### src/rtl/crt_timing_pkg.sv
// Shared CRT timing constants: 640x480@60 defaults, a small simulation profile, sync polarities.
package crt_timing_pkg;

  localparam int DEF_X   = 640;
  localparam int DEF_HFP = 16;
  localparam int DEF_HSP = 96;
  localparam int DEF_HBP = 48;
  localparam int DEF_Y   = 480;
  localparam int DEF_VFP = 10;
  localparam int DEF_VSP = 2;
  localparam int DEF_VBP = 33;

  // Reduced profile: 12 clocks per line, 10 lines per frame.
  localparam int SIM_X   = 8;
  localparam int SIM_HFP = 1;
  localparam int SIM_HSP = 2;
  localparam int SIM_HBP = 1;
  localparam int SIM_Y   = 4;
  localparam int SIM_VFP = 2;
  localparam int SIM_VSP = 1;
  localparam int SIM_VBP = 3;

  localparam logic SYNC_ACTIVE_LOW  = 1'b0;
  localparam logic SYNC_ACTIVE_HIGH = 1'b1;

endpackage

### src/rtl/crt_pixel_tick.sv
// Fractional divider: phase accumulator producing a one-clock pixel enable at CRT/System rate.
module crt_pixel_tick #(
  parameter int SystemClockSize = 10
) (
  input  logic                       Clock,
  input  logic                       Reset,
  input  logic [SystemClockSize-1:0] SystemClockFreq,
  input  logic [SystemClockSize-1:0] CRTClockFreq,
  output logic                       tick_o
);

  localparam int AW = SystemClockSize + 1;

  logic [AW-1:0] acc_q, acc_d;
  logic [AW:0]   sum;
  logic [AW:0]   sys_ext;

  assign sys_ext = {2'b00, SystemClockFreq};
  assign sum     = {1'b0, acc_q} + {2'b00, CRTClockFreq};

  // A zero increment never ticks, even if a lowered SystemClockFreq left acc above it.
  always_comb begin
    tick_o = (CRTClockFreq != '0) && (sum >= sys_ext);
    acc_d  = tick_o ? AW'(sum - sys_ext) : AW'(sum);
  end

  always_ff @(posedge Clock or negedge Reset) begin
    if (!Reset) begin
      acc_q <= '0;
    end else begin
      acc_q <= acc_d;
    end
  end

endmodule

### src/rtl/crt_timing_generator.sv
// Programmable CRT sync/coordinate generator; timing shadowed and swapped at each frame wrap.
module crt_timing_generator
  import crt_timing_pkg::*;
#(
  parameter int   ResolutionSize  = 10,
  parameter int   SystemClockSize = 10,
  parameter logic HSyncActive     = SYNC_ACTIVE_LOW,
  parameter logic VSyncActive     = SYNC_ACTIVE_LOW,
  parameter int   DefX            = DEF_X,
  parameter int   DefY            = DEF_Y,
  parameter int   DefHFP          = DEF_HFP,
  parameter int   DefHSP          = DEF_HSP,
  parameter int   DefHBP          = DEF_HBP,
  parameter int   DefVFP          = DEF_VFP,
  parameter int   DefVSP          = DEF_VSP,
  parameter int   DefVBP          = DEF_VBP
) (
  input  logic                       Clock,
  input  logic                       Reset,
  input  logic [SystemClockSize-1:0] SystemClockFreq,
  input  logic [SystemClockSize-1:0] CRTClockFreq,
  input  logic [ResolutionSize-1:0]  Xresolution,
  input  logic [ResolutionSize-1:0]  Yresolution,
  input  logic [ResolutionSize-1:0]  hFrontPorch,
  input  logic [ResolutionSize-1:0]  hSynchPulse,
  input  logic [ResolutionSize-1:0]  hBackPorch,
  input  logic [ResolutionSize-1:0]  vFrontPorch,
  input  logic [ResolutionSize-1:0]  vSynchPulse,
  input  logic [ResolutionSize-1:0]  vBackPorch,
  output logic                       hsync,
  output logic                       vsync,
  output logic [ResolutionSize-1:0]  xpos,
  output logic [ResolutionSize-1:0]  ypos,
  output logic                       ActiveVideo,
  output logic                       LineEnd,
  output logic                       FrameEnd,
  output logic                       PixelClock
);

  localparam int RS = ResolutionSize;

  typedef struct packed {
    logic [RS-1:0] x, hfp, hsp, hbp, y, vfp, vsp, vbp;
  } timing_t;

  localparam timing_t DEF_TIMING = '{x: RS'(DefX), hfp: RS'(DefHFP), hsp: RS'(DefHSP),
                                     hbp: RS'(DefHBP), y: RS'(DefY), vfp: RS'(DefVFP),
                                     vsp: RS'(DefVSP), vbp: RS'(DefVBP)};

  timing_t       timing_in, shadow_q, shadow_d;
  logic          tick;
  logic [RS-1:0] x_q, x_d, y_q, y_d;
  logic [RS-1:0] htot, vtot, hs_lo, vs_lo;
  logic          line_end, frame_end, hs_d, vs_d, av_d;
  logic          hs_q, vs_q, av_q, le_q, fe_q, pix_q;

  assign timing_in = '{x: Xresolution, hfp: hFrontPorch, hsp: hSynchPulse, hbp: hBackPorch,
                       y: Yresolution, vfp: vFrontPorch, vsp: vSynchPulse, vbp: vBackPorch};

  crt_pixel_tick #(.SystemClockSize(SystemClockSize)) u_pixel_tick (
    .Clock           (Clock),
    .Reset           (Reset),
    .SystemClockFreq (SystemClockFreq),
    .CRTClockFreq    (CRTClockFreq),
    .tick_o          (tick)
  );

  assign htot  = shadow_q.x + shadow_q.hfp + shadow_q.hsp + shadow_q.hbp;
  assign vtot  = shadow_q.y + shadow_q.vfp + shadow_q.vsp + shadow_q.vbp;
  assign hs_lo = shadow_q.x + shadow_q.hfp;
  assign vs_lo = shadow_q.y + shadow_q.vfp;

  // Wrap on >= so an overflowed or reprogrammed total can never strand the counters.
  always_comb begin
    x_d       = x_q;
    y_d       = y_q;
    shadow_d  = shadow_q;
    line_end  = 1'b0;
    frame_end = 1'b0;
    if (tick) begin
      if (x_q >= htot - RS'(1)) begin
        x_d      = '0;
        line_end = 1'b1;
        if (y_q >= vtot - RS'(1)) begin
          y_d       = '0;
          frame_end = 1'b1;
          shadow_d  = timing_in;
        end else begin
          y_d = y_q + RS'(1);
        end
      end else begin
        x_d = x_q + RS'(1);
      end
    end
  end

  always_comb begin
    hs_d = ((x_d >= hs_lo) && (x_d < hs_lo + shadow_q.hsp)) ? HSyncActive : ~HSyncActive;
    vs_d = ((y_d >= vs_lo) && (y_d < vs_lo + shadow_q.vsp)) ? VSyncActive : ~VSyncActive;
    av_d = (x_d < shadow_q.x) && (y_d < shadow_q.y);
  end

  always_ff @(posedge Clock or negedge Reset) begin
    if (!Reset) begin
      x_q      <= '0;
      y_q      <= '0;
      shadow_q <= DEF_TIMING;
      hs_q     <= ~HSyncActive;
      vs_q     <= ~VSyncActive;
      av_q     <= 1'b0;
      le_q     <= 1'b0;
      fe_q     <= 1'b0;
      pix_q    <= 1'b0;
    end else begin
      shadow_q <= shadow_d;
      le_q     <= line_end;
      fe_q     <= frame_end;
      pix_q    <= tick;
      if (tick) begin
        x_q  <= x_d;
        y_q  <= y_d;
        hs_q <= hs_d;
        vs_q <= vs_d;
        av_q <= av_d;
      end
    end
  end

  assign xpos        = x_q;
  assign ypos        = y_q;
  assign hsync       = hs_q;
  assign vsync       = vs_q;
  assign ActiveVideo = av_q;
  assign LineEnd     = le_q;
  assign FrameEnd    = fe_q;
  assign PixelClock  = pix_q;

endmodule

### config.mk
export PLATFORM = ihp-sg13g2
export DESIGN_NAME = crt_timing_generator
export DESIGN_NICKNAME = d
export VERILOG_FILES = /design/src/rtl/crt_timing_pkg.sv /design/src/rtl/crt_pixel_tick.sv /design/src/rtl/crt_timing_generator.sv
export SDC_FILE = /design/constraint.sdc
export NUM_CORES = 1
export LEC_CHECK = 0
export ABC_CLOCK_PERIOD_IN_PS = 4000
export BUFFER_PORTS_ARGS = -buffer_cell sg13g2_buf_2
export CORE_UTILIZATION = 35
export DETAILED_ROUTE_END_ITERATION = 12
export HOLD_SLACK_MARGIN = 0.1
export PLACE_DENSITY_LB_ADDON = 0.05
export SYNTH_ARGS = -nofsm -noshare
export SYNTH_HDL_FRONTEND = slang
export SYNTH_SLANG_ARGS = --single-unit
### constraint.sdc
create_clock -name Clock -period 4 [get_ports Clock]
set_input_delay 0.8 -clock Clock [delete_from_list [all_inputs] [get_ports Clock]]
set_output_delay 0.8 -clock Clock [all_outputs]
set_load 0.01 [all_outputs]
==> results of run 1 <==
final cells by class:
cell class	instances	area, um^2	area share
multi-input combinational	1125	12400	0.487
sequential	117	5740	0.226
inverter	80	448	0.0176
clock inverter	11	59.9	0.00235
timing repair buffer	589	5300	0.208
clock buffer	49	1500	0.0591
worst min path at each step:
stage | startpoint | endpoint | slack, ns | cells past startpoint
final | u_pixel_tick.acc_q[10]$_DFF_PN0_ | u_pixel_tick.acc_q[10]$_DFF_PN0_ | 0.30 | 1
after global routing | u_pixel_tick.acc_q[10]$_DFF_PN0_ | u_pixel_tick.acc_q[10]$_DFF_PN0_ | 0.32 | 1
after floorplan | shadow_q[38]$_DFFE_PN1P_ | shadow_q[38]$_DFFE_PN1P_ | 0.26 | 2
after global placement | u_pixel_tick.acc_q[10]$_DFF_PN0_ | u_pixel_tick.acc_q[10]$_DFF_PN0_ | 0.29 | 1
after detailed placement | u_pixel_tick.acc_q[10]$_DFF_PN0_ | u_pixel_tick.acc_q[10]$_DFF_PN0_ | 0.29 | 1
after CTS | u_pixel_tick.acc_q[10]$_DFF_PN0_ | u_pixel_tick.acc_q[10]$_DFF_PN0_ | 0.30 | 1
kinds of logic (layout without fill, tap and decap cells):
kind of cell              Yosys count  in the layout  share of synthesized area
AOI/OAI and AO/OA                 354            354                      0.192
xor gates and xnor gates          162            162                      0.122
buffers and inverters             189            729                     0.0685
DFF                               117            117                      0.298
muxes                              73             73                     0.0688
and+or+nand+nor                   536            536                      0.251
Yosys cell counts (all sizes together):
cell / n
nand2b: 27
and3: 16
nor4: 18
nand2: 111
buf: 109
nor2b: 12
nor3: 48
and2: 47
nand3b: 14
o21ai: 128
nor2: 111
or3: 13
a221oi: 44
a21o: 50
xor2: 43
nand4: 23
a21oi: 98
mux2: 73
a22oi: 34
and4: 9
dfrbpq: 117
or2: 26
nand3: 57
or4: 4
xnor2: 119
inv: 80
layout by cell type, fill, tap and decap left out, types with 5 or more instances in the layout:
cell type  netlist  layout
or2_1           26      26
nor3_1          47      43
mux2_1          73      73
buf_8            2      47
a21oi_2          2       8
and3_1          16      15
a221oi_1        44      44
inv_1           78      88
xor2_1          43      43
a22oi_1         34      34
nor2_1         110     107
nand2_2          0       8
nand4_1         23      23
nand2b_1        27      25
buf_2           13     173
a21o_1          50      48
and4_1           9       8
or3_1           13      13
nor4_2           5      10
buf_1           90     386
xnor2_1        119     119
nor2b_1         12      12
dfrbpq_2         0       5
o21ai_1        128     128
buf_16           0      28
nand3_1         57      57
nand2_1        111     103
nor4_1          13       8
nand3b_1        14      14
a21oi_1         96      90
dfrbpq_1       117     112
and2_1          47      44
nor3_2           1       5
registers in the layout, indices dropped and copies added, names as in the netlist:
name / flops
ActiveVideo: 1
LineEnd: 1
ypos: 10
hsync: 1
FrameEnd: 1
shadow_q: 80
xpos: 10
PixelClock: 1
u_pixel_tick.acc_q: 11
vsync: 1
timing repair:
| action | in CTS | in global routing |
|---|---|---|
| pin swaps | 38 | 54 |
| endpoints found under the hold margin | 0 | 0 |
| setup buffers | 43 | 35 |
| gates resized for setup | 28 | 89 |
| setup endpoints to repair | 60 | 91 |
worst max-delay path: cells and delay by family, from the launching register on:
family | cells | cell delay [ns]
xor+xnor | 3 | 0.29
simple gates | 9 | 1.31
buf+inv | 11 | 1.12
flops | 1 | 0.22
compound gates | 9 | 1.24
layer usage:
layer	global-route usage	up-vias	part of all wire
Metal1	-	6163	-
Metal2	0.201	5154	0.51
Metal5	0	-	0
Metal4	0.000177	0	0.024
Metal3	0.150	195	0.47
stage by stage:
step                      instances  hold WS (ns)
after floorplan                1431         0.263
after global placement         1838         0.290
after detailed placement       1838         0.291
after CTS                      1941         0.301
after global routing           1971         0.323
final                          1971         0.296
power by group through the flow:
stage	Sequential, mW	Clock, mW	Combinational [mW]
finish	1.85	1.70	1.53
global route	1.86	1.80	1.71
CTS	1.85	1.73	1.51
detailed placement	1.86	0	1.48
global placement	1.86	0	1.48
floorplan	1.84	0	0.954
==> out/qor.yml, run 1 <==
yosys_warnings: 1
place_area_um2: 22600
ctsHoldBuffers: 0
fp.dieW_um: 270
violations: "fanout limit, setup timing"
seqPwrFrac: 0.364
clock_sinks: 117
worst_pin_slew_ns: 0.316
grtUsageTotal: 0.0866
r2r_cells: 32
dp_slack_ns: -0.255
grt_max_degree: 17
r2r_setup_slack_ns: -0.32
hpwlAfterDp_um: 38600
ant_nets: 0
setup_viol: 20
clockBufferDepth: 3
first_pass_iters: 5
peakVddDrop_v: 0.00509
critPathCaptureType: "flip-flop"
fin_skew_ns: 0.00969
crit_fanout: 6
cpPeakStageDelay_ns: 0.22
io_buffers: 127
hold_viol: 0
cp-start-kind: "flip-flop"
metal2_length_um: 24700
drv_fanout: 1
p_sw_mw: 1.40
synthToLayoutAreaGrowth_pct: 32.1
metal3_length_um: 22500
reg2reg_from: "shadow_q[61]$_DFFE_PN0P_"
p_int_mw: 3.68
synth.area.top_cells: "dfrbpq_1 30%, xnor2_1 9.0%, mux2_1 6.9%"
grt_pass1_wl_um: 75100
netlist_instances: 1431
drv_slew: 0
clkTransAtPathRegs_ns: 0.03
netlist_area_um2: 19300
startpoint: "shadow_q[61]$_DFFE_PN0P_"
worst_r2r_endpoint: "vsync$_DFFE_PN1P_"
drc: 0
fmax_mhz: 231
hold_class: "flip-flop to flip-flop"
synth_top_cell_by_area: "dfrbpq_1"
crit_slowest_cell: "dfrbpq_2"
final_util: 0.471
finalWeightedCongestion: 0.494
dr.first_iter.drc_count: 490
antenna_found_initial: 0
criticalPathCategory: "flip-flop to flip-flop"
clkPwrFrac: 0.335
cts_root_buf: "buf_8"
fin_area_um2: 25400
clkLatencyLatePin_ns: 0.38
layout-drive-gt1-share: 0.154
required_ns: 4.25
rsz0062_at_grt: "yes"
syn_avg_cell_area_um2: 13.5
yosysUniqueCellTypes: 35
relSlewSlack: 0.874
setup_slack_ns: -0.322
synth-seq-cells: 117
tritoncts: "built"
worstSetupEndpoint: "vsync$_DFFE_PN1P_"
syn-num-nets: 1533
row_count: 61
period_share: 1.08
p_per_area_nw_per_um2: 200
vias_per_cell: 5.84
synth_top_area_share: 0.298
wl_per_cell_um: 24.5
coreArea_um2: 54000
fillers: 3361
grt_overflow: 0
grt_pass1_vias: 11700
metal4_length_um: 1160
wl_um: 48300
start_util: 0.357
well_tap_count: 0
ys_seq_area_frac: 0.298
dieArea_um2: 72700
critPathArrivalTime_ns: 4.57
dr_total_vias: 11500
ios: 128
layout.nets: 2064
min_period_ns: 4.32
cts_max_level: 5
cts_made_buffers: 49
finalPower_mw: 5.08
maxCapViolations: 0
status: "finished, violations left"
swShare: 0.275
fin_tns_setup_ns: -0.961
die_h_um: 270
cellLeakagePower_nw: 1920
antenna_cells: 0
p_comb_frac: 0.301
(Power assumes the default switching activity.)
==> run 2, diff against run 1 <==
--- a/config.mk
+++ b/config.mk
@@ -6,9 +6,11 @@
 export NUM_CORES = 1
 export LEC_CHECK = 0
 export ABC_CLOCK_PERIOD_IN_PS = 4000
-export BUFFER_PORTS_ARGS = -buffer_cell sg13g2_buf_2
+export CORE_ASPECT_RATIO = 1.25
 export CORE_UTILIZATION = 35
+export CTS_BUF_LIST = sg13g2_buf_4 sg13g2_buf_8
 export DETAILED_ROUTE_END_ITERATION = 12
+export DONT_BUFFER_PORTS = 1
 export HOLD_SLACK_MARGIN = 0.1
 export PLACE_DENSITY_LB_ADDON = 0.05
 export SYNTH_ARGS = -nofsm -noshare
==> out/qor.yml, run 2 (synthesis results as in run 1) <==
drv_slew: 0
largest_register_ff_count: 80
grt_pass1_wl_um: 75100
ctsHoldBuffers: 0
cts_root_buf: "buf_8"
r2r_cells: 31
cpPeakStageDelay_ns: 0.22
min_period_ns: 4.19
first_pass_iters: 4
layout-drive-gt1-share: 0.103
cts_made_buffers: 49
clock_sinks: 117
grtUsageTotal: 0.0891
io_buffers: 0
cp-start-kind: "flip-flop"
cellLeakagePower_nw: 2010
cp_common_cell: "nor4_2"
reg2reg_from: "shadow_q[60]$_DFFE_PN0P_"
ant_nets: 0
period_share: 1.05
hold_viol: 0
p_comb_frac: 0.295
relSlewSlack: 0.866
peakVddDrop_v: 0.00645
setup_slack_ns: -0.192
crit_slowest_cell: "dfrbpq_1"
fillers: 3463
status: "finished, violations left"
grt_max_degree: 118
p_int_mw: 3.30
layout.cells.most_common: "buf_1"
worst_pin_slew_ns: 0.337
start_util: 0.353
coreArea_um2: 54600
vias_per_cell: 5.99
crit_fanout: 6
clockBufferDepth: 3
instances_no_fill: 1880
clkLatencyLatePin_ns: 0.31
clkPwrFrac: 0.298
row_count: 69
fin_skew_ns: 0.0101
drc: 0
setup_viol: 3
crit_buf_inv: 7
critPathArrivalTime_ns: 4.36
ios: 128
min_to: "u_pixel_tick.acc_q[10]$_DFF_PN0_"
grt_overflow: 0
fp.dieW_um: 245
hold_path_depth: 1
dp.cells: 1746
well_tap_count: 0
dr_total_vias: 11300
min_from: "u_pixel_tick.acc_q[10]$_DFF_PN0_"
dieArea_um2: 72800
p_sw_mw: 1.31
rsz0062_at_grt: "yes"
antenna_found_initial: 0
hpwlAfterDp_um: 38800
maxCapViolations: 0
criticalPathCategory: "flip-flop to flip-flop"
layout_common_cells: "405 x buf_1, 128 x o21ai_1, 119 x xnor2_1"
largest-register: "shadow_q"
hold_class: "flip-flop to flip-flop"
r2r_setup_slack_ns: -0.19
swShare: 0.283
grt_pass1_vias: 10900
critPathCaptureType: "flip-flop"
wl_per_cell_um: 26.3
p_per_area_nw_per_um2: 190
tritoncts: "built"
clkTransAtPathRegs_ns: 0.03
synthToLayoutAreaGrowth_pct: 26.3
violations: "fanout limit, setup timing"
cts_max_level: 5
drv_fanout: 1
required_ns: 4.17
finalPower_mw: 4.61
layout.nets: 1973
worst_r2r_endpoint: "vsync$_DFFE_PN1P_"
dr.first_iter.drc_count: 596
antenna_cells: 0
seqPwrFrac: 0.407
finalWeightedCongestion: 0.494
largestRegisters: "shadow_q (80), u_pixel_tick.acc_q (11)"
fmax_mhz: 239
wl_um: 49500
die_h_um: 297
critPathTopFamily: "simple AND/OR/NAND/NOR gates"
run 2: changes by cell type in the layout (fill, tap and decap cells not counted), sizes merged:
cell | previous run | this run
buf | 638 | 547
run 2: per-layer routing:
| metal | vias up | routed length (um) | global-route usage |
|---|---|---|---|
| Metal5 | - | 0 | 0 |
| Metal4 | 0 | 1120 | 0 |
| Metal3 | 184 | 19200 | 0.125 |
| Metal2 | 5120 | 29200 | 0.245 |
| Metal1 | 5957 | - | - |
run 2: worst max path at each step:
stage,start,end,cells after the start
global route,shadow_q[71]$_DFFE_PN0P_,vsync$_DFFE_PN1P_,33
finish,shadow_q[60]$_DFFE_PN0P_,vsync$_DFFE_PN1P_,31
global placement,shadow_q[71]$_DFFE_PN0P_,vsync$_DFFE_PN1P_,31
detailed placement,shadow_q[71]$_DFFE_PN0P_,hsync$_DFFE_PN1P_,31
CTS,shadow_q[71]$_DFFE_PN0P_,hsync$_DFFE_PN1P_,47
floorplan,shadow_q[71]$_DFFE_PN0P_,vsync$_DFFE_PN1P_,29
run 2: power groups by stage:
stage	combinational, mW	sequential [mW]	clock, mW
2_1_floorplan	0.954	1.84	0
6_report	1.36	1.88	1.37
5_1_grt	1.52	1.89	1.46
3_5_place_dp	1.33	1.89	0
3_3_place_gp	1.32	1.89	0
4_1_cts	1.34	1.88	1.40
run 2: metrics by stage:
step           setup slack (ns)  hold WS [ns]  area (um^2)  utilization  TNS [ns]
2_1_floorplan           -0.0355         0.263        19300            -   -0.0531
3_3_place_gp             -0.203         0.286        21800        0.399     -8.10
3_5_place_dp             -0.299         0.290        21800        0.399    -12.36
4_1_cts                 -0.0993         0.298        23500        0.430    -0.277
5_1_grt                  -0.550         0.314        24300        0.446     -9.30
6_report                 -0.192         0.294        24300        0.446    -0.480
run 2: what timing repair did:
action / CTS / global route
cloned: 0 / 0
resized for setup: 31 / 76
setup buffers: 51 / 39
pin swaps: 39 / 73
endpoints found under the setup margin: 77 / 90
run 2: final cells by class:
type                       count  area [um^2]  share of cell area
sequential                   117         5740               0.236
multi-input combinational   1125        12400               0.510
inverter                      80          450              0.0185
timing repair buffer         498         4510               0.185
clock buffer                  49         1160              0.0475
clock inverter                11         59.9             0.00246
==> run 3, diff against run 2 <==
--- a/config.mk
+++ b/config.mk
@@ -5,6 +5,7 @@
 export SDC_FILE = /design/constraint.sdc
 export NUM_CORES = 1
 export LEC_CHECK = 0
+export ABC_AREA = 1
 export ABC_CLOCK_PERIOD_IN_PS = 4000
 export CORE_ASPECT_RATIO = 1.25
 export CORE_UTILIZATION = 35
==> out/qor.yml, run 3 <==
criticalPathCategory: "input pin to flip-flop"
drc: 0
wl_um: 35400
worst_r2r_endpoint: "ActiveVideo$_DFFE_PN0P_"
ys.flop_type: "dfrbpq_1"
well_tap_count: 0
synth_commonest_cells: "340 x nand2_1, 164 x inv_1, 117 x dfrbpq_1"
clockBufferDepth: 3
status: "finished, violations left"
violations: "fanout limit"
crit_slowest_cell: "xor2_1"
min_period_ns: 3.72
cts_max_level: 5
layout-drive-gt1-share: 0.138
syn_avg_cell_area_um2: 12.6
grt_pass1_wl_um: 54400
cpPeakStageDelay_ns: 0.18
start_util: 0.355
synth.area.top_cells: "dfrbpq_1 35%, nand2_1 15%, xnor2_1 6.3%"
layout.nets: 1502
yosysMostFrequentCell: "nand2_1"
layout_common_cells: "327 x nand2_1, 175 x inv_1, 116 x dfrbpq_1"
clkTransAtPathRegs_ns: 0.02
min_to: "hsync$_DFFE_PN1P_"
netlist_instances: 1293
cp_common_cell: "nand2_2"
finalWeightedCongestion: 0.495
startpoint: "CRTClockFreq[1]"
synth_top_cell_by_area: "dfrbpq_1"
row_count: 63
ios: 128
netlist_area_um2: 16300
crit_fanout: 4
critPathTopFamily: "simple AND/OR/NAND/NOR gates"
reg2reg_from: "shadow_q[60]$_DFFE_PN0P_"
largestRegisters: "shadow_q (80), u_pixel_tick.acc_q (11)"
synth-seq-cells: 117
drv_fanout: 1
maxCapViolations: 0
grt_max_degree: 118
largest-register: "shadow_q"
dr.first_iter.drc_count: 347
relSlewSlack: 0.915
grtUsageTotal: 0.0755
vias_per_cell: 5.70
cp-start-kind: "input pin"
r2r_cells: 40
largest_register_ff_count: 80
die_h_um: 276
setup_slack_ns: 0.285
drv_slew: 0
worst_pin_slew_ns: 0.213
yosysUniqueCellTypes: 35
yosys_warnings: 1
dieArea_um2: 62900
dp_slack_ns: -0.106
fp.dieW_um: 228
tritoncts: "built"
hpwlAfterDp_um: 28300
ys_seq_area_frac: 0.352
first_pass_iters: 5
rsz0062_at_grt: "yes"
ctsHoldBuffers: 0
io_buffers: 0
hold_class: "flip-flop to flip-flop"
synthToLayoutAreaGrowth_pct: 10.3
syn-num-nets: 1395
cts_made_buffers: 49
r2r_setup_slack_ns: 0.42
dr_total_vias: 8029
antenna_found_initial: 0
clkLatencyLatePin_ns: 0.31
crit_buf_inv: 3
synth_top_area_share: 0.352
fmax_mhz: 269
antenna_cells: 0
clock_sinks: 117
grt_pass1_vias: 8243
ant_nets: 0
fin_tns_setup_ns: 0
hold_viol: 0
cts_root_buf: "buf_8"
min_from: "hsync$_DFFE_PN1P_"
critPathCaptureType: "flip-flop"
fillers: 3040
period_share: 0.929
hold_path_depth: 2
fin_skew_ns: 0.00925
critPathArrivalTime_ns: 3.91
coreArea_um2: 45800
required_ns: 4.19
grt_overflow: 0
wl_per_cell_um: 25.1
setup_viol: 0
layout.cells.most_common: "nand2_1"
## run 3: changes by cell type in the layout (fill, tap and decap cells not counted), sizes merged, moves of 48 or more
cell   previous run  this run
buf             547       131
nand2           111       420
inv              91       183
o21ai           128        61
xnor2           119        71
## run 3: worst max-delay path by stage
| stage | endpoint | slack, ns | cells past startpoint |
|---|---|---|---|
| after floorplan | ActiveVideo$_DFFE_PN0P_ | 0.43 | 41 |
| after global placement | ActiveVideo$_DFFE_PN0P_ | -0.05 | 37 |
| after detailed placement | ActiveVideo$_DFFE_PN0P_ | -0.11 | 37 |
| after CTS | shadow_q[52]$_DFFE_PN0P_ | 0.12 | 35 |
| after global routing | hsync$_DFFE_PN1P_ | -0.03 | 38 |
| final | ActiveVideo$_DFFE_PN0P_ | 0.28 | 37 |
## run 3: per-layer routing
| metal | GRT usage | share of wire | up-vias | wire [um] |
|---|---|---|---|---|
| Metal5 | 0 | 0 | - | 0 |
| Metal3 | 0.116 | 0.41 | 53 | 14500 |
| Metal4 | 0.000342 | 0.012 | 0 | 428 |
| Metal1 | - | - | 4426 | - |
| Metal2 | 0.193 | 0.58 | 3550 | 20500 |
## run 3: logic make-up after synthesis
family | after synthesis | share of synthesized area
compound gates | 182 | 0.109
xor+xnor | 98 | 0.0874
buf+inv | 198 | 0.0746
flops | 117 | 0.352
mux | 31 | 0.0346
simple gates | 667 | 0.342
## run 3: cell type report
type                    instances  area (um^2)  share of cell area
flip-flops and latches        117         5730               0.319
clock inverters                11         59.9             0.00333
repair buffers                 82          644              0.0359
inverters                     172          962              0.0536
multi-input cells             978         9400               0.524
clock buffers                  49         1160              0.0644
## run 3: timing repair
action,4_1_cts,5_1_grt
gates resized for setup,0,27
endpoints found under the setup margin,0,77
hold endpoints to repair,0,0
setup buffers,0,34
## run 3: worst min-delay path, cell delays in order (launching register included)
cell and delay, ns:
dfrbpq_1 0.18, nand2_1 0.04, nand2_1 0.04
## run 3: stage by stage
| step | area (um^2) | instances | hold slack (ns) | util |
|---|---|---|---|---|
| finish | 18000 | 1409 | 0.295 | 0.392 |
| global placement | 16400 | 1315 | 0.292 | 0.357 |
| CTS | 17600 | 1375 | 0.297 | 0.384 |
| global route | 18000 | 1409 | 0.333 | 0.392 |
| floorplan | 16300 | 1293 | 0.271 | - |
| detailed placement | 16400 | 1315 | 0.290 | 0.357 |
Power of run 3 is left out: the tool's default activity adds up to more than one toggle a clock period on the data nets, which glitch-free logic cannot reach.
